This run uses the ASAP7 PDK with modified .lib files. The gates' delay, capacitance and power values were changed, so the results differ from those of the original ASAP7. The other PDK files (.lef, .gds, wire RC) are unchanged.

`src/rtl/riscv_mc_seq.sv`:
```
// Multi-cycle RISC-V control sequencer.
// Walks each instruction through FETCH, DECODE, EXEC, optional MEM and WB,
// raises the datapath strobes for each step, counts retired instructions
// and parks in HALT on EBREAK or an unrecognised opcode.
module riscv_mc_seq (
  input  logic        clk,
  input  logic        rst_n,
  input  logic [6:0]  opcode,
  input  logic        is_ebreak,
  input  logic        mem_read,
  input  logic        mem_write,
  input  logic        reg_write,
  input  logic        imem_gnt,
  input  logic        dmem_gnt,
  output logic        imem_req,
  output logic        ir_we,
  output logic        dmem_req,
  output logic        pc_we,
  output logic        rf_we,
  output logic [2:0]  state,
  output logic        halted,
  output logic        illegal,
  output logic [31:0] instret
);

  localparam logic [2:0] ST_FETCH  = 3'd0;
  localparam logic [2:0] ST_DECODE = 3'd1;
  localparam logic [2:0] ST_EXEC   = 3'd2;
  localparam logic [2:0] ST_MEM    = 3'd3;
  localparam logic [2:0] ST_WB     = 3'd4;
  localparam logic [2:0] ST_HALT   = 3'd5;

  logic [2:0]  state_reg;
  logic [2:0]  state_next;
  logic        illegal_reg;
  logic        illegal_next;
  logic [31:0] instret_reg;
  logic        legal_op;

  // Recognise the base RV32I major opcodes; everything else is illegal.
  always_comb begin
    legal_op = 1'b0;
    case (opcode)
      7'b0110111, 7'b0010111, 7'b1101111, 7'b1100111,
      7'b1100011, 7'b0000011, 7'b0100011, 7'b0010011,
      7'b0110011, 7'b0001111, 7'b1110011: legal_op = 1'b1;
      default:                            legal_op = 1'b0;
    endcase
  end

  // Next-state logic plus the two strobes that react to grants/decode in the same cycle.
  always_comb begin
    state_next   = state_reg;
    illegal_next = illegal_reg;
    ir_we        = 1'b0;
    pc_we        = 1'b0;
    case (state_reg)
      ST_FETCH: begin
        if (imem_gnt) begin
          ir_we      = 1'b1;
          state_next = ST_DECODE;
        end
      end
      ST_DECODE: begin
        if (is_ebreak) begin
          state_next = ST_HALT;
        end else if (!legal_op) begin
          state_next   = ST_HALT;
          illegal_next = 1'b1;
        end else begin
          state_next = ST_EXEC;
        end
      end
      ST_EXEC: begin
        if (mem_read || mem_write) begin
          state_next = ST_MEM;
        end else if (reg_write) begin
          state_next = ST_WB;
        end else begin
          // Branch, FENCE, ECALL: nothing left to do but move the PC.
          pc_we      = 1'b1;
          state_next = ST_FETCH;
        end
      end
      ST_MEM: begin
        if (dmem_gnt) begin
          if (mem_read) begin
            state_next = ST_WB;
          end else begin
            pc_we      = 1'b1;
            state_next = ST_FETCH;
          end
        end
      end
      ST_WB: begin
        pc_we      = 1'b1;
        state_next = ST_FETCH;
      end
      ST_HALT: begin
        state_next = ST_HALT;
      end
      default: begin
        // Unused encodings recover to a fresh fetch.
        state_next = ST_FETCH;
      end
    endcase
  end

  // State, sticky illegal flag and retire counter; reset drops any outstanding request.
  always_ff @(posedge clk or negedge rst_n) begin
    if (!rst_n) begin
      state_reg   <= ST_FETCH;
      illegal_reg <= 1'b0;
      instret_reg <= 32'd0;
    end else begin
      state_reg   <= state_next;
      illegal_reg <= illegal_next;
      if (pc_we) begin
        instret_reg <= instret_reg + 32'd1;
      end
    end
  end

  // Pure state decodes, so they are glitch-free w.r.t. the inputs.
  assign imem_req = (state_reg == ST_FETCH);
  assign dmem_req = (state_reg == ST_MEM);
  assign rf_we    = (state_reg == ST_WB);
  assign halted   = (state_reg == ST_HALT);
  assign illegal  = illegal_reg;
  assign state    = state_reg;
  assign instret  = instret_reg;

endmodule

```
`config.mk`:
```
export PLATFORM = asap7
export DESIGN_NAME = riscv_mc_seq
export DESIGN_NICKNAME = d
export VERILOG_FILES = /design/src/rtl/riscv_mc_seq.sv
export SDC_FILE = /design/constraint.sdc
export NUM_CORES = 1
export LEC_CHECK = 0
export ABC_AREA = 0
export BUFFER_PORTS_ARGS = -buffer_cell BUFx2_ASAP7_75t_R
export CORE_MARGIN = 3
export CORE_UTILIZATION = 40
export CORNER = TC
export CTS_BUF_LIST = BUFx16f_ASAP7_75t_R
export CTS_CLUSTER_SIZE = 10
export DETAILED_ROUTE_END_ITERATION = 8
export PLACE_DENSITY_LB_ADDON = 0.08
export SLEW_MARGIN = 10
export SYNTH_ARGS = -nofsm -noshare
export SYNTH_HDL_FRONTEND = slang
export SYNTH_SLANG_ARGS = --single-unit
export TC_NLDM_LIB_FILES = /design/modified/asap7sc7p5t_AO_RVT_TT_nldm_211120.lib /design/modified/asap7sc7p5t_INVBUF_RVT_TT_nldm_220122.lib /design/modified/asap7sc7p5t_OA_RVT_TT_nldm_211120.lib /design/modified/asap7sc7p5t_SIMPLE_RVT_TT_nldm_211120.lib /design/modified/asap7sc7p5t_SEQ_RVT_TT_nldm_220123.lib
export TNS_END_PERCENT = 30
```
`constraint.sdc`:
```
# times in ps, capacitances in fF
create_clock -name clk -period 470 [get_ports clk]
set_input_delay 47 -clock clk [delete_from_list [all_inputs] [get_ports clk]]
set_output_delay 47 -clock clk [all_outputs]
set_load 3 [all_outputs]
```
`asap7_excerpts/config.mk`:
```
# From asap7/config.mk (excerpt)
# The design's config.mk overrides what is set with ?=.
export DONT_USE_CELLS          = *x1p*_ASAP7* *xp*_ASAP7*
export DONT_USE_CELLS          += SDF* ICG*
export IO_PLACER_H             ?= M4
export IO_PLACER_V             ?= M5
export PLACE_DENSITY ?= 0.60
export MIN_ROUTING_LAYER       ?= M2
export MIN_CLK_ROUTING_LAYER   ?= M4
export MAX_ROUTING_LAYER       ?= M7
```
`asap7_excerpts/tech.lef`:
```
# From asap7/lef/asap7_tech_1x_201209.lef (excerpt)
LAYER M2
  TYPE ROUTING ;
  DIRECTION HORIZONTAL ;
  WIDTH 0.018 ;
  PITCH 0.045 0.036 ;
END M2
LAYER M3
  TYPE ROUTING ;
  DIRECTION VERTICAL ;
  PITCH 0.036 ;
  WIDTH 0.018 ;
END M3
LAYER M4
  TYPE ROUTING ;
  DIRECTION HORIZONTAL ;
  PITCH 0.048 ;
  WIDTH 0.024 ;
END M4
LAYER M5
  TYPE ROUTING ;
  DIRECTION VERTICAL ;
  PITCH 0.048 ;
  WIDTH 0.024 ;
END M5
LAYER M6
  TYPE ROUTING ;
  DIRECTION HORIZONTAL ;
  PITCH 0.064 ;
  WIDTH 0.032 ;
END M6
LAYER M7
  TYPE ROUTING ;
  DIRECTION VERTICAL ;
  PITCH 0.064 ;
  WIDTH 0.032 ;
  TYPE ROUTING ;
  DIRECTION VERTICAL ;
END M7
# From asap7/lef/asap7sc7p5t_28_R_1x_220121a.lef (excerpt)
SITE asap7sc7p5t
  CLASS CORE ;
  SIZE 0.054 BY 0.270 ;
END asap7sc7p5t
```
`asap7_excerpts/setRC.tcl`:
```
# From asap7/setRC.tcl (excerpt)
# Resistance in kohm and capacitance in fF, per um of wire. Final timing uses extracted values instead.
set_layer_rc -layer M2 -resistance 4.62311E-02 -capacitance 1.84542E-01
set_layer_rc -layer M3 -resistance 3.63251E-02 -capacitance 1.53955E-01
set_layer_rc -layer M4 -resistance 2.03083E-02 -capacitance 1.89434E-01
set_layer_rc -layer M5 -resistance 1.93005E-02 -capacitance 1.71593E-01
set_layer_rc -layer M6 -resistance 1.18619E-02 -capacitance 1.76146E-01
set_layer_rc -layer M7 -resistance 1.25311E-02 -capacitance 1.47030E-01
set_wire_rc -signal -resistance 3.23151E-02 -capacitance 1.73323E-01
set_wire_rc -clock -resistance 5.13971E-02 -capacitance 1.44549E-01
```
`asap7_excerpts/modified/cells.lib`:
```
/* modified .lib: these are not the original PDK's values */
/* An excerpt, not the whole library; the values are the modified ones that the flow read. It holds,
   for a selection of cell families, the type with the most instances after synthesis (run 1). Some
   cells of the worst setup path after layout (run 1) are included. Delay tables are given for some
   arcs of that path, cut to the rows and columns near its slews and loads. Further tables are
   examples, with their first few index points only. Units and nominal conditions, the same in each
   file, are given once. Everything else is left out. */
/* /design/modified/asap7sc7p5t_AO_RVT_TT_nldm_211120.lib (modified) */
library (asap7sc7p5t_AO_RVT_TT_nldm_211120) {
  delay_model : table_lookup;
  capacitive_load_unit (1,ff);
  leakage_power_unit : "1pW";
  time_unit : "1ps";
  voltage_unit : "1V";
  input_threshold_pct_fall : 50;
  input_threshold_pct_rise : 50;
  nom_voltage : 0.7;
  output_threshold_pct_fall : 50;
  output_threshold_pct_rise : 50;
  slew_lower_threshold_pct_fall : 10;
  slew_lower_threshold_pct_rise : 10;
  slew_upper_threshold_pct_fall : 90;
  slew_upper_threshold_pct_rise : 90;
  lu_table_template (delay_template_7x7_x1) {
    variable_1 : input_net_transition;
    variable_2 : total_output_net_capacitance;
  }
  cell (AO211x2_ASAP7_75t_R) {
    area : 0.23328;
    leakage_power () {
      value : 486.311;
    }
    pin (Y) {
      direction : output;
      function : "(A1 * A2) + (B) + (C)";
      max_capacitance : 92.16;
      timing () {
        related_pin : "A1";
        timing_sense : positive_unate;
        timing_type : combinational;
        cell_rise (delay_template_7x7_x1) {
          index_1 ("5, 10");
          index_2 ("1.44, 2.88, 5.76");
          values ( \
            "29.8488, 34.1435, 41.4619", \
            "31.3635, 35.6833, 43.0037" \
          );
        }
      }
    }
    pin (A1) {
      direction : input;
      capacitance : 1.01321;
      rise_capacitance : 0.996492;
      fall_capacitance : 1.01321;
    }
    pin (A2) {
      direction : input;
      capacitance : 0.954677;
      rise_capacitance : 0.946168;
      fall_capacitance : 0.954677;
    }
    pin (B) {
      direction : input;
      capacitance : 0.91855;
      rise_capacitance : 0.903208;
      fall_capacitance : 0.91855;
    }
    pin (C) {
      direction : input;
      capacitance : 0.963053;
      rise_capacitance : 0.963053;
      fall_capacitance : 0.961012;
    }
  }
}
/* /design/modified/asap7sc7p5t_INVBUF_RVT_TT_nldm_220122.lib (modified) */
library (asap7sc7p5t_INVBUF_RVT_TT_nldm_211120) {
  lu_table_template (delay_template_7x7_x1) {
    variable_1 : input_net_transition;
    variable_2 : total_output_net_capacitance;
  }
  cell (BUFx2_ASAP7_75t_R) {
    area : 0.0729;
    pin (Y) {
      direction : output;
      function : "A";
      max_capacitance : 92.16;
      timing () {
        related_pin : "A";
        timing_sense : positive_unate;
        timing_type : combinational;
        cell_rise (delay_template_7x7_x1) {
          index_1 ("20, 40");
          index_2 ("1.44, 2.88, 5.76");
          values ( \
            "43.7492, 50.2645, 62.1241", \
            "54.4293, 61.1488, 73.1321" \
          );
        }
      }
    }
    pin (A) {
      direction : input;
      capacitance : 0.619764;
      rise_capacitance : 0.619764;
      fall_capacitance : 0.619707;
    }
  }
  cell (BUFx3_ASAP7_75t_R) {
    area : 0.08748;
    leakage_power () {
      value : 405.179;
    }
    pin (Y) {
      direction : output;
      function : "A";
      max_capacitance : 92.16;
    }
    pin (A) {
      direction : input;
      capacitance : 0.730324;
      rise_capacitance : 0.730324;
      fall_capacitance : 0.730297;
    }
  }
  cell (INVx1_ASAP7_75t_R) {
    area : 0.04374;
    leakage_power () {
      value : 82.3657;
    }
    pin (Y) {
      direction : output;
      function : "!A";
      max_capacitance : 46.08;
      timing () {
        related_pin : "A";
        timing_sense : negative_unate;
        timing_type : combinational;
        cell_rise (delay_template_7x7_x1) {
          index_1 ("40, 80, 160");
          index_2 ("0.72, 1.44");
          values ( \
            "20.3969, 26.9082", \
            "27.4089, 36.5603", \
            "37.1348, 49.7961" \
          );
        }
      }
    }
    pin (A) {
      direction : input;
      capacitance : 0.576533;
      rise_capacitance : 0.576533;
      fall_capacitance : 0.576272;
    }
  }
}
/* /design/modified/asap7sc7p5t_OA_RVT_TT_nldm_211120.lib (modified) */
library (asap7sc7p5t_OA_RVT_TT_nldm_211120) {
  lu_table_template (delay_template_7x7_x1) {
    variable_1 : input_net_transition;
    variable_2 : total_output_net_capacitance;
  }
  cell (OAI21x1_ASAP7_75t_R) {
    area : 0.11664;
    leakage_power () {
      value : 240.946;
    }
    pin (Y) {
      direction : output;
      function : "(!A1 * !A2) + (!B)";
      max_capacitance : 46.08;
      timing () {
        related_pin : "A1";
        timing_sense : negative_unate;
        timing_type : combinational;
        cell_rise (delay_template_7x7_x1) {
          index_1 ("5, 10, 20");
          index_2 ("0.72, 1.44");
          values ( \
            "12.5012, 15.9495", \
            "14.3368, 17.8197", \
            "18.1442, 21.8078" \
          );
        }
      }
    }
    pin (A1) {
      direction : input;
      capacitance : 1.0679;
      rise_capacitance : 1.0679;
      fall_capacitance : 1.05317;
    }
    pin (A2) {
      direction : input;
      capacitance : 0.914397;
      rise_capacitance : 0.914397;
      fall_capacitance : 0.914325;
    }
    pin (B) {
      direction : input;
      capacitance : 1.20066;
      rise_capacitance : 1.19861;
      fall_capacitance : 1.20066;
    }
  }
}
/* /design/modified/asap7sc7p5t_SIMPLE_RVT_TT_nldm_211120.lib (modified) */
library (asap7sc7p5t_SIMPLE_RVT_TT_nldm_211120) {
  lu_table_template (delay_template_7x7_x1) {
    variable_1 : input_net_transition;
    variable_2 : total_output_net_capacitance;
  }
  power_lut_template (power_template_7x7_x1) {
    variable_1 : input_transition_time;
    variable_2 : total_output_net_capacitance;
  }
  cell (AND2x2_ASAP7_75t_R) {
    area : 0.08748;
    leakage_power () {
      value : 275.606;
    }
    pin (Y) {
      direction : output;
      function : "(A * B)";
      max_capacitance : 92.16;
    }
    pin (A) {
      direction : input;
      capacitance : 0.647657;
      rise_capacitance : 0.647657;
      fall_capacitance : 0.629938;
    }
    pin (B) {
      direction : input;
      capacitance : 0.705271;
      rise_capacitance : 0.704874;
      fall_capacitance : 0.705271;
    }
  }
  cell (AND3x4_ASAP7_75t_R) {
    area : 0.20412;
    pin (Y) {
      direction : output;
      function : "(A * B * C)";
      max_capacitance : 184.32;
      timing () {
        related_pin : "C";
        timing_sense : positive_unate;
        timing_type : combinational;
        cell_fall (delay_template_7x7_x1) {
          index_1 ("20, 40");
          index_2 ("11.52, 23.04, 46.08");
          values ( \
            "44.9291, 55.7781, 76.3054", \
            "53.0142, 63.8386, 84.3668" \
          );
        }
      }
    }
    pin (A) {
      direction : input;
      capacitance : 1.33318;
      rise_capacitance : 1.33128;
      fall_capacitance : 1.33318;
    }
    pin (B) {
      direction : input;
      capacitance : 1.27681;
      rise_capacitance : 1.27681;
      fall_capacitance : 1.22794;
    }
    pin (C) {
      direction : input;
      capacitance : 1.31962;
      rise_capacitance : 1.31962;
      fall_capacitance : 1.26933;
    }
  }
  cell (NAND2x1_ASAP7_75t_R) {
    area : 0.08748;
    leakage_power () {
      value : 116.781;
    }
    pin (Y) {
      direction : output;
      function : "(!A) + (!B)";
      max_capacitance : 46.08;
      timing () {
        related_pin : "A";
        timing_sense : negative_unate;
        timing_type : combinational;
        cell_rise (delay_template_7x7_x1) {
          index_1 ("5, 10, 20");
          index_2 ("0.72, 1.44");
          values ( \
            "17.7448, 22.8136", \
            "20.6782, 25.9133", \
            "26.9337, 32.0702" \
          );
        }
      }
    }
    pin (A) {
      direction : input;
      capacitance : 1.18822;
      rise_capacitance : 1.18822;
      fall_capacitance : 1.14477;
    }
    pin (B) {
      direction : input;
      capacitance : 1.1884;
      rise_capacitance : 1.18661;
      fall_capacitance : 1.1884;
    }
  }
  cell (NOR2x1_ASAP7_75t_R) {
    area : 0.08748;
    leakage_power () {
      value : 198.592;
    }
    pin (Y) {
      direction : output;
      function : "(!A * !B)";
      max_capacitance : 46.08;
      timing () {
        related_pin : "A";
        timing_sense : negative_unate;
        timing_type : combinational;
        cell_rise (delay_template_7x7_x1) {
          index_1 ("5, 10, 20");
          index_2 ("0.72, 1.44, 2.88");
          values ( \
            "13.5794, 17.6844, 25.7713", \
            "15.7793, 19.9168, 28.0457", \
            "19.2723, 23.8761, 32.0487" \
          );
        }
      }
    }
    pin (A) {
      direction : input;
      capacitance : 0.881197;
      rise_capacitance : 0.848094;
      fall_capacitance : 0.881197;
    }
    pin (B) {
      direction : input;
      capacitance : 0.895118;
      rise_capacitance : 0.895118;
      fall_capacitance : 0.892945;
    }
  }
  cell (OR4x1_ASAP7_75t_R) {
    area : 0.10206;
    leakage_power () {
      value : 213.185;
    }
    pin (Y) {
      direction : output;
      function : "(A) + (B) + (C) + (D)";
      max_capacitance : 46.08;
      internal_power () {
        related_pin : "D";
        rise_power (power_template_7x7_x1) {
          index_1 ("5, 10, 20");
          index_2 ("0.72, 1.44, 2.88");
          values ( \
            "0.176999, 0.184282, 0.190624", \
            "0.171342, 0.178276, 0.184933", \
            "0.164036, 0.169076, 0.175135" \
          );
        }
      }
    }
    pin (A) {
      direction : input;
      capacitance : 0.530596;
      rise_capacitance : 0.530596;
      fall_capacitance : 0.527323;
    }
    pin (B) {
      direction : input;
      capacitance : 0.491151;
      rise_capacitance : 0.481556;
      fall_capacitance : 0.491151;
    }
    pin (C) {
      direction : input;
      capacitance : 0.487522;
      rise_capacitance : 0.477956;
      fall_capacitance : 0.487522;
    }
    pin (D) {
      direction : input;
      capacitance : 0.504836;
      rise_capacitance : 0.493765;
      fall_capacitance : 0.504836;
    }
  }
  cell (OR5x1_ASAP7_75t_R) {
    area : 0.11664;
    pin (Y) {
      direction : output;
      function : "(A) + (B) + (C) + (D) + (E)";
      max_capacitance : 46.08;
      timing () {
        related_pin : "C";
        timing_sense : positive_unate;
        timing_type : combinational;
        cell_fall (delay_template_7x7_x1) {
          index_1 ("20, 40, 80");
          index_2 ("0.72, 1.44, 2.88");
          values ( \
            "51.2396, 56.2757, 64.3541", \
            "55.5249, 60.5877, 68.6408", \
            "62.6052, 67.8248, 76.1212" \
          );
        }
      }
    }
    pin (A) {
      direction : input;
      capacitance : 0.459828;
      rise_capacitance : 0.459828;
      fall_capacitance : 0.458614;
    }
    pin (B) {
      direction : input;
      capacitance : 0.418004;
      rise_capacitance : 0.407759;
      fall_capacitance : 0.418004;
    }
    pin (C) {
      direction : input;
      capacitance : 0.416525;
      rise_capacitance : 0.405987;
      fall_capacitance : 0.416525;
    }
    pin (D) {
      direction : input;
      capacitance : 0.417086;
      rise_capacitance : 0.406766;
      fall_capacitance : 0.417086;
    }
    pin (E) {
      direction : input;
      capacitance : 0.45029;
      rise_capacitance : 0.439223;
      fall_capacitance : 0.45029;
    }
  }
  cell (TIEHIx1_ASAP7_75t_R) {
    area : 0.04374;
    leakage_power () {
      value : 1.99041;
    }
    pin (H) {
      direction : output;
      function : "1";
    }
  }
  cell (XNOR2x2_ASAP7_75t_R) {
    area : 0.16038;
    leakage_power () {
      value : 532.208;
    }
    pin (Y) {
      direction : output;
      function : "(A * B) + (!A * !B)";
      max_capacitance : 92.16;
      timing () {
        related_pin : "A";
        timing_sense : positive_unate;
        timing_type : combinational;
        when : "B";
        cell_rise (delay_template_7x7_x1) {
          index_1 ("5, 10");
          index_2 ("1.44, 2.88");
          values ( \
            "29.4942, 34.4718", \
            "31.0493, 36.0262" \
          );
        }
      }
      internal_power () {
        related_pin : "B";
        when : "!A";
        rise_power (power_template_7x7_x1) {
          index_1 ("5, 10");
          index_2 ("1.44, 2.88");
          values ( \
            "0.533763, 0.542307", \
            "0.529448, 0.537637" \
          );
        }
      }
    }
    pin (A) {
      direction : input;
      capacitance : 1.02129;
      rise_capacitance : 1.01681;
      fall_capacitance : 1.02129;
    }
    pin (B) {
      direction : input;
      capacitance : 0.987365;
      rise_capacitance : 0.987365;
      fall_capacitance : 0.877559;
    }
  }
}
/* /design/modified/asap7sc7p5t_SEQ_RVT_TT_nldm_220123.lib (modified) */
library (asap7sc7p5t_SEQ_RVT_TT_nldm_220123) {
  lu_table_template (delay_template_7x7) {
    variable_1 : input_net_transition;
    variable_2 : total_output_net_capacitance;
  }
  power_lut_template (passive_power_template_7x1) {
    variable_1 : input_transition_time;
  }
  cell (DFFASRHQNx1_ASAP7_75t_R) {
    area : 0.37908;
    leakage_power () {
      value : 380.893;
    }
    pin (QN) {
      direction : output;
      function : "IQN";
      max_capacitance : 46.08;
      timing () {
        related_pin : "CLK";
        timing_sense : non_unate;
        timing_type : rising_edge;
        cell_rise (delay_template_7x7) {
          index_1 ("10, 20, 40");
          index_2 ("1.44, 2.88, 5.76");
          values ( \
            "62.8512, 72.0688, 87.3055", \
            "66.4938, 75.7014, 90.9328", \
            "72.502, 81.7214, 96.9571" \
          );
        }
      }
    }
    pin (CLK) {
      direction : input;
      capacitance : 0.546221;
      rise_capacitance : 0.546221;
      fall_capacitance : 0.544093;
      internal_power () {
        when : "(!D * !RESETN * !SETN * !QN)";
        rise_power (passive_power_template_7x1) {
          index_1 ("5, 10");
          values ( \
            "0.37382, 0.369751" \
          );
        }
      }
    }
    pin (D) {
      direction : input;
      capacitance : 0.662781;
      rise_capacitance : 0.662781;
      fall_capacitance : 0.659331;
    }
    pin (RESETN) {
      direction : input;
      capacitance : 0.872952;
      rise_capacitance : 0.872952;
      fall_capacitance : 0.870042;
    }
    pin (SETN) {
      direction : input;
      capacitance : 1.27375;
      rise_capacitance : 1.27114;
      fall_capacitance : 1.27375;
    }
    ff (IQN,IQNN) {
      clear : "!SETN";
      clocked_on : "CLK";
      next_state : "!D";
      preset : "!RESETN";
    }
  }
}
```
Results with the modified .lib:
Cells and area after synthesis (run 1), for the excerpt's cell types.
Cells by type: INVx1 (number 41, total area 1.793 sq um); DFFASRHQNx1 (number 36, total area 13.647 sq um); OR4x1 (number 19, total area 1.939 sq um); XNOR2x2 (number 17, total area 2.726 sq um); OR5x1 (number 11, total area 1.283 sq um); AND2x2 (number 7, total area 0.612 sq um); OAI21x1 (number 5, total area 0.583 sq um); NAND2x1 (number 5, total area 0.437 sq um); NOR2x1 (number 3, total area 0.262 sq um); BUFx3 (number 2, total area 0.175 sq um); BUFx2 (number 2, total area 0.146 sq um); AO211x2 (number 1, total area 0.233 sq um); TIEHIx1 (number 1, total area 0.044 sq um); types not in the excerpt (15) (number 51, total area 5.599 sq um); all cells (number 201, total area 29.481 sq um).

Slew, load and delay along the final worst setup path (run 1). With extracted wires. A load is pins plus wire; the timer also models wire resistance, so a delay can differ from the table's value at that load.

Path kind: register to output. Launch clock arrival: 84.9 ps.

Arcs: DFFASRHQNx1 (arc CLK -> QN, edges rise -> rise, wire delay to the input 0.0 ps, input slew 20.3 ps, load 5.08 fF, cell delay 86.9 ps); INVx3 (arc A -> Y, edges rise -> fall, wire delay to the input 1.1 ps, input slew 65.1 ps, load 4.32 fF, cell delay 26.7 ps); OR5x1 (arc C -> Y, edges fall -> fall, wire delay to the input 0.4 ps, input slew 32.8 ps, load 1.41 fF, cell delay 58.7 ps); AND3x4 (arc C -> Y, edges fall -> fall, wire delay to the input 0.1 ps, input slew 24.5 ps, load 23.53 fF, cell delay 54.2 ps); INVx1 (arc A -> Y, edges fall -> rise, wire delay to the input 3.2 ps, input slew 56.0 ps, load 0.72 fF, cell delay 23.2 ps); BUFx2 (arc A -> Y, edges rise -> rise, wire delay to the input 0.1 ps, input slew 25.9 ps, load 3.28 fF, cell delay 54.9 ps).

Arrival: 394.9 ps. Data required time: 423.0 ps. Path slack: 28.1 ps.

Results with the modified .lib:
==> results.toml, run 1 <==
[status]
status = "complete, no violations"

[cts]
insertion_delay_ps = 87
cts_tree = "built"
cts_setup_buffers = 0
htree_levels = 2
path_clk_slew_ps = 20
postCtsHoldBufs = 0
cts_inserted_buffers = 5
cts_resized = 0
cts_buffer_depth = 2
clock-root-buffer = "BUFx16f"
tritoncts_num_sinks = 36

[logic_synthesis]
synthSimpleGateAreaFrac_pct = 24.04
synthArstFlopShare_pct = 100.0
ys_warn_count = 1
synth_fa_ha_area_share_pct = 0
synth_area_leaders = "DFFASRHQNx1, XNOR2x2, OR4x1"
synth_common_cells = "INVx1, DFFASRHQNx1, OR4x1"
synth_comb_area_leader = "simple AND/OR/NAND/NOR gates"
synth_area_per_cell_um2 = 0.1467
netlist.area_leader.share_pct = 46.29
synth_cells = 201
synth.most_common_cell = "INVx1"
ys_types = 28
synth-main-ff-cell = "DFFASRHQNx1"
ys_seq_elements = 36
yosysTopAreaCell = "DFFASRHQNx1"
synth_area_um2 = 29.48
synth-xor-area-share_pct = 14.59
synth-compound-area-share_pct = 6.726
ys_seq_area_share_pct = 46.29

[timing]
worstMarginPinSlew_ps = 239.3
final-setup-viol-count = 0
hold_violations = 0
finalCriticalPeriod_ps = 441.9
max_slew_margin_pct = 25.21
period_share_pct = 94.02
finalSetupTns_ps = 0
rsz0062_at_grt = "false"
slew_violations = 0
fmax_mhz = 2263
fin_worst_skew_ps = 5.512

[worst_setup_path]
crit_path_top_delay_cell = "DFFASRHQNx1"
start_kind = "flip-flop"
worstPathCellList = "INVx3 > OR5x1 > AND3x4 > INVx1 > BUFx2"
critical_path_required_ps = 423
critical_path.startpoint = "state[2]"
crit_fanout = 33
critical_path.endpoint_type = "primary output"
rr_worst_depth = 5
max_stage_delay_ps = 87
r2r-start = "instret[1]"
cp_top_family = "simple AND/OR/NAND/NOR gates"
crit_cells = 5
worstSetupPathType = "flip-flop to primary output"
crit_arrival_ps = 395
critPathBufInv = 3

[final_layout]
final_layout_size_suffix_gt1_share_pct = 35.03
largest_register_ffs = 32
multiInputGateArea_um2 = 13.47
syn_to_final_growth_pct = 29.72
stdcell_count = 354
n_fill_cell = 393
final_net_count = 309
num_antenna_cells = 0
seqCellArea_um2 = 13.65
utilization_pct = 55.34

[worst_hold_path]
hold-path-cell-count = 3
hp-class = "primary input to flip-flop"
hold_start = "is_ebreak"

[global_route]
grt_start_max_net_pins = 37
grt_pass1_vias = 1978
grt_usage_pct = 3.826
grt-ovfl-total = 0
grt_pass1_wl_um = 1029

[job]
cap_viol_max_count = 0

[placement]
place_inst = 347
routabilityCongestion = 0.5507
portBuffers = 56
hpwl_um = 547.9

[floorplan]
start_util_pct = 42.66
num_io_pins = 57
die-height_um = 14.58
row_count = 30
coreArea_um2 = 69.11
die_area_um2 = 212.7
die_w_um = 14.58

[route]
routedWlPerCell_um = 1.924
drcViolationCount = 0
dr.pass1.iters = 4
drtAntennaViolNets = 0
viasPerCell = 5.960
dr_wl_m4_um = 73
routed_wl_um = 681
route.m3.wl_um = 309
wl_m2_um = 234
drt_iter0_markers = 77
vias = 2110

[power_and_ir_drop]
leakagePower_nw = 58.54
ir_drop_uv = 3678
p_per_area_nw_per_um2 = 12790
cell families after synthesis:
family,count (synthesis)
XOR/XNOR,26
AND/OR/NAND/NOR,73
AO/OA/AOI/OAI,16
other,1
buffers and inverters,49
flip-flops,36
area by class of cell:
| type | count | share of cell area, % |
|---|---|---|
| tie cells | 36 | 4.117 |
| inverters | 44 | 5.185 |
| clock buffers | 5 | 4.194 |
| flip-flops and latches | 36 | 35.68 |
| clock inverters | 2 | 0.3050 |
| repair buffers | 56 | 10.71 |
| well taps | 60 | 4.575 |
| multi-input cells | 115 | 35.23 |
worst reg2reg max path, delay by kind of cell, from the launching register on:
kind / cells / stage delay, ps
xor+xnor: 1 / 20
flops: 1 / 81
simple gates: 4 / 253
per-layer routing:
layer  global-route usage, %  part of all wire (%)
M2                     7.329                    34
M3                     7.068                    45
M4                     2.278                    11
M5                     2.200                   9.3
M6                         0                     0
M7                         0                     0
report_power, final:
group	total, W	switching (W)	internal [W]
clock	0.000147	0.0000413	0.000105
sequential	0.000168	0.0000215	0.000146
combinational	0.000175	0.0000893	0.0000858
total	0.000489	0.000152	0.000337
worst paths after layout:
path | end | slack [ps]
setup / recovery | pc_we | 28
hold / removal | illegal | 8
setup reg to reg | instret[28] | 95
hold reg to reg | illegal | 71
max in group asynchronous | state[1] | 408
min in group asynchronous | instret[28] | 14
cell usage in the layout, fill, tap and decap left out, types with 3 or more instances in the layout:
cell type,netlist,final
TIEHIx1,1,36
OR2x2,4,4
XNOR2x1,9,9
OA21x2,4,4
INVx1,41,42
OA211x2,3,3
NAND2x1,5,5
OR3x1,17,17
OAI21x1,5,5
OR4x1,19,19
NOR2x1,3,3
BUFx2,2,55
BUFx16f,0,5
AND2x2,7,7
OR5x1,11,11
DFFASRHQNx1,36,36
AND3x1,4,4
XNOR2x2,17,17
through the flow:
step                worst slack (ps)  hold WS (ps)  power [W]  cell area, um^2
detailed placement             95.58         71.55  0.0003469            36.42
global route                   13.39         8.415  0.0005054            38.24
floorplan                      115.8         24.14  0.0003061            31.01
global placement               100.8         71.40  0.0003467            36.42
finish                         28.10         7.716  0.0004893            38.24
CTS                            4.104         5.617  0.0004923            38.14
Power figures use the tool's default switching activity.
==> run 2: changes to the inputs <==
Clock period 470 ps to 440 ps, I/O delays scaled along.
Results with the modified .lib:
==> results.toml, run 2 (same netlist as run 1, synthesis figures left out) <==
[status]
status = "complete, no violations"

[route]
routed_wl_um = 669
drcViolationCount = 0
viasPerCell = 6.020
routedWlPerCell_um = 1.879
dr_wl_m4_um = 78
wl_m2_um = 233
drtAntennaViolNets = 0
vias = 2143
dr.pass1.iters = 4
route.m3.wl_um = 302
drt_iter0_markers = 23

[final_layout]
syn_to_final_growth_pct = 30.41
final_common_cell = "BUFx2"
utilization_pct = 55.63
num_antenna_cells = 0
stdcell_count = 356
final_layout_size_suffix_gt1_share_pct = 35.47
n_fill_cell = 411
final_net_count = 310
layout_common_cells = "BUFx2, INVx1, DFFASRHQNx1, TIEHIx1, OR4x1"
largest_register_ffs = 32

[global_route]
grt_pass1_vias = 2002
grt_usage_pct = 3.817
grt-ovfl-total = 0
grt_start_max_net_pins = 37
grt_pass1_wl_um = 1039

[worst_setup_path]
worstSetupPathType = "flip-flop to primary output"
crit_arrival_ps = 383
start_kind = "flip-flop"
critical_path_required_ps = 396
crit_fanout = 33
critical_path.endpoint_type = "primary output"

[timing]
rsz0062_at_grt = "false"
finalSetupTns_ps = 0
slew_violations = 0
final-setup-viol-count = 0
max_slew_margin_pct = 24.41
fmax_mhz = 2342
finalCriticalPeriod_ps = 427.0
period_share_pct = 97.04
worstMarginPinSlew_ps = 241.9
hold_violations = 0
hold_slack_ps = 3.423
fin_worst_skew_ps = 5.177

[power_and_ir_drop]
p_int_w = 0.0003646
pwr-share-seq_pct = 33.6
power_switching_w = 0.0001659
p_comb_share_pct = 36.2
fin_total_pwr_w = 0.0005306
clockPowerShare_pct = 30.2
p_per_area_nw_per_um2 = 13800
switching_share_pct = 31.26
ir_drop_uv = 3760
leakagePower_nw = 59.04

[floorplan]
die_area_um2 = 212.7
start_util_pct = 42.66
row_count = 30
die_w_um = 14.58
die-height_um = 14.58
coreArea_um2 = 69.11
num_io_pins = 57

[cts]
cts_buffer_depth = 2
clock-root-buffer = "BUFx16f"
cts_tree = "built"
htree_levels = 2
cts_inserted_buffers = 5
postCtsHoldBufs = 0
insertion_delay_ps = 87
path_clk_slew_ps = 22
tritoncts_num_sinks = 36

[placement]
hpwl_um = 547
routabilityCongestion = 0.5620
portBuffers = 56
place_inst = 347

[job]
cap_viol_max_count = 0

[worst_hold_path]
hp-class = "primary input to flip-flop"
## run 2: cell count changes in the layout (fill, tap and decap cells not counted), sizes merged
cell and delta:
BUF +1, INV +1
## run 2: what timing repair did
item / CTS / global route
setup buffers: 1 / 0
endpoints found under the setup margin: 1 / 1
pin swaps: 0 / 1
resized for setup: 1 / 2
## run 2: worst paths after layout
path,start,endpoint,slack (ps),depth (start not counted)
max in group asynchronous,rst_n,instret[11],379,1
min in group asynchronous,rst_n,instret[28],8,1
worst min register to register,illegal,illegal,70,1
worst min-delay path,is_ebreak,illegal,3,3
worst max-delay path,state[0],pc_we,13,5
worst max register to register,instret[1],instret[28],62,5
## run 2: metrics by stage
stage          setup WS, ps  instance area, um^2
2_1_floorplan         85.80                31.01
3_3_place_gp          69.04                36.42
3_5_place_dp          62.58                36.42
4_1_cts              0.8372                38.42
5_1_grt             0.06339                38.45
6_report              13.01                38.45
## run 2: power groups by stage
stage	registers [W]	logic (W)	clock network, W
floorplan	0.000179	0.000148	0
global placement	0.000182	0.000188	0
detailed placement	0.000183	0.000188	0
CTS	0.000178	0.000194	0.000161
global route	0.000180	0.000203	0.000164
finish	0.000178	0.000192	0.000160
## run 2: area by class of cell
class	count	area [um^2]	share of cell area, %
sequential	36	13.65	35.49
multi-input combinational	115	13.47	35.04
timing repair buffer	57	4.199	10.92
inverter	44	1.997	5.195
tap	60	1.750	4.551
clock buffer	5	1.604	4.171
tie	36	1.575	4.096
clock inverter	3	0.2041	0.5309
## run 2: critical path: stages (launching register included)
cell and delay, ps:
DFFASRHQNx1 82, INVx3 30, OR5x1 56, AND3x4 51, INVx1 24, BUFx3 50
## run 2: layer usage
metal	part of all wire [%]	global-route usage (%)
M2	35	7.266
M3	45	7.167
M4	12	2.519
M5	8.2	1.843
M6	0	0
M7	0	0
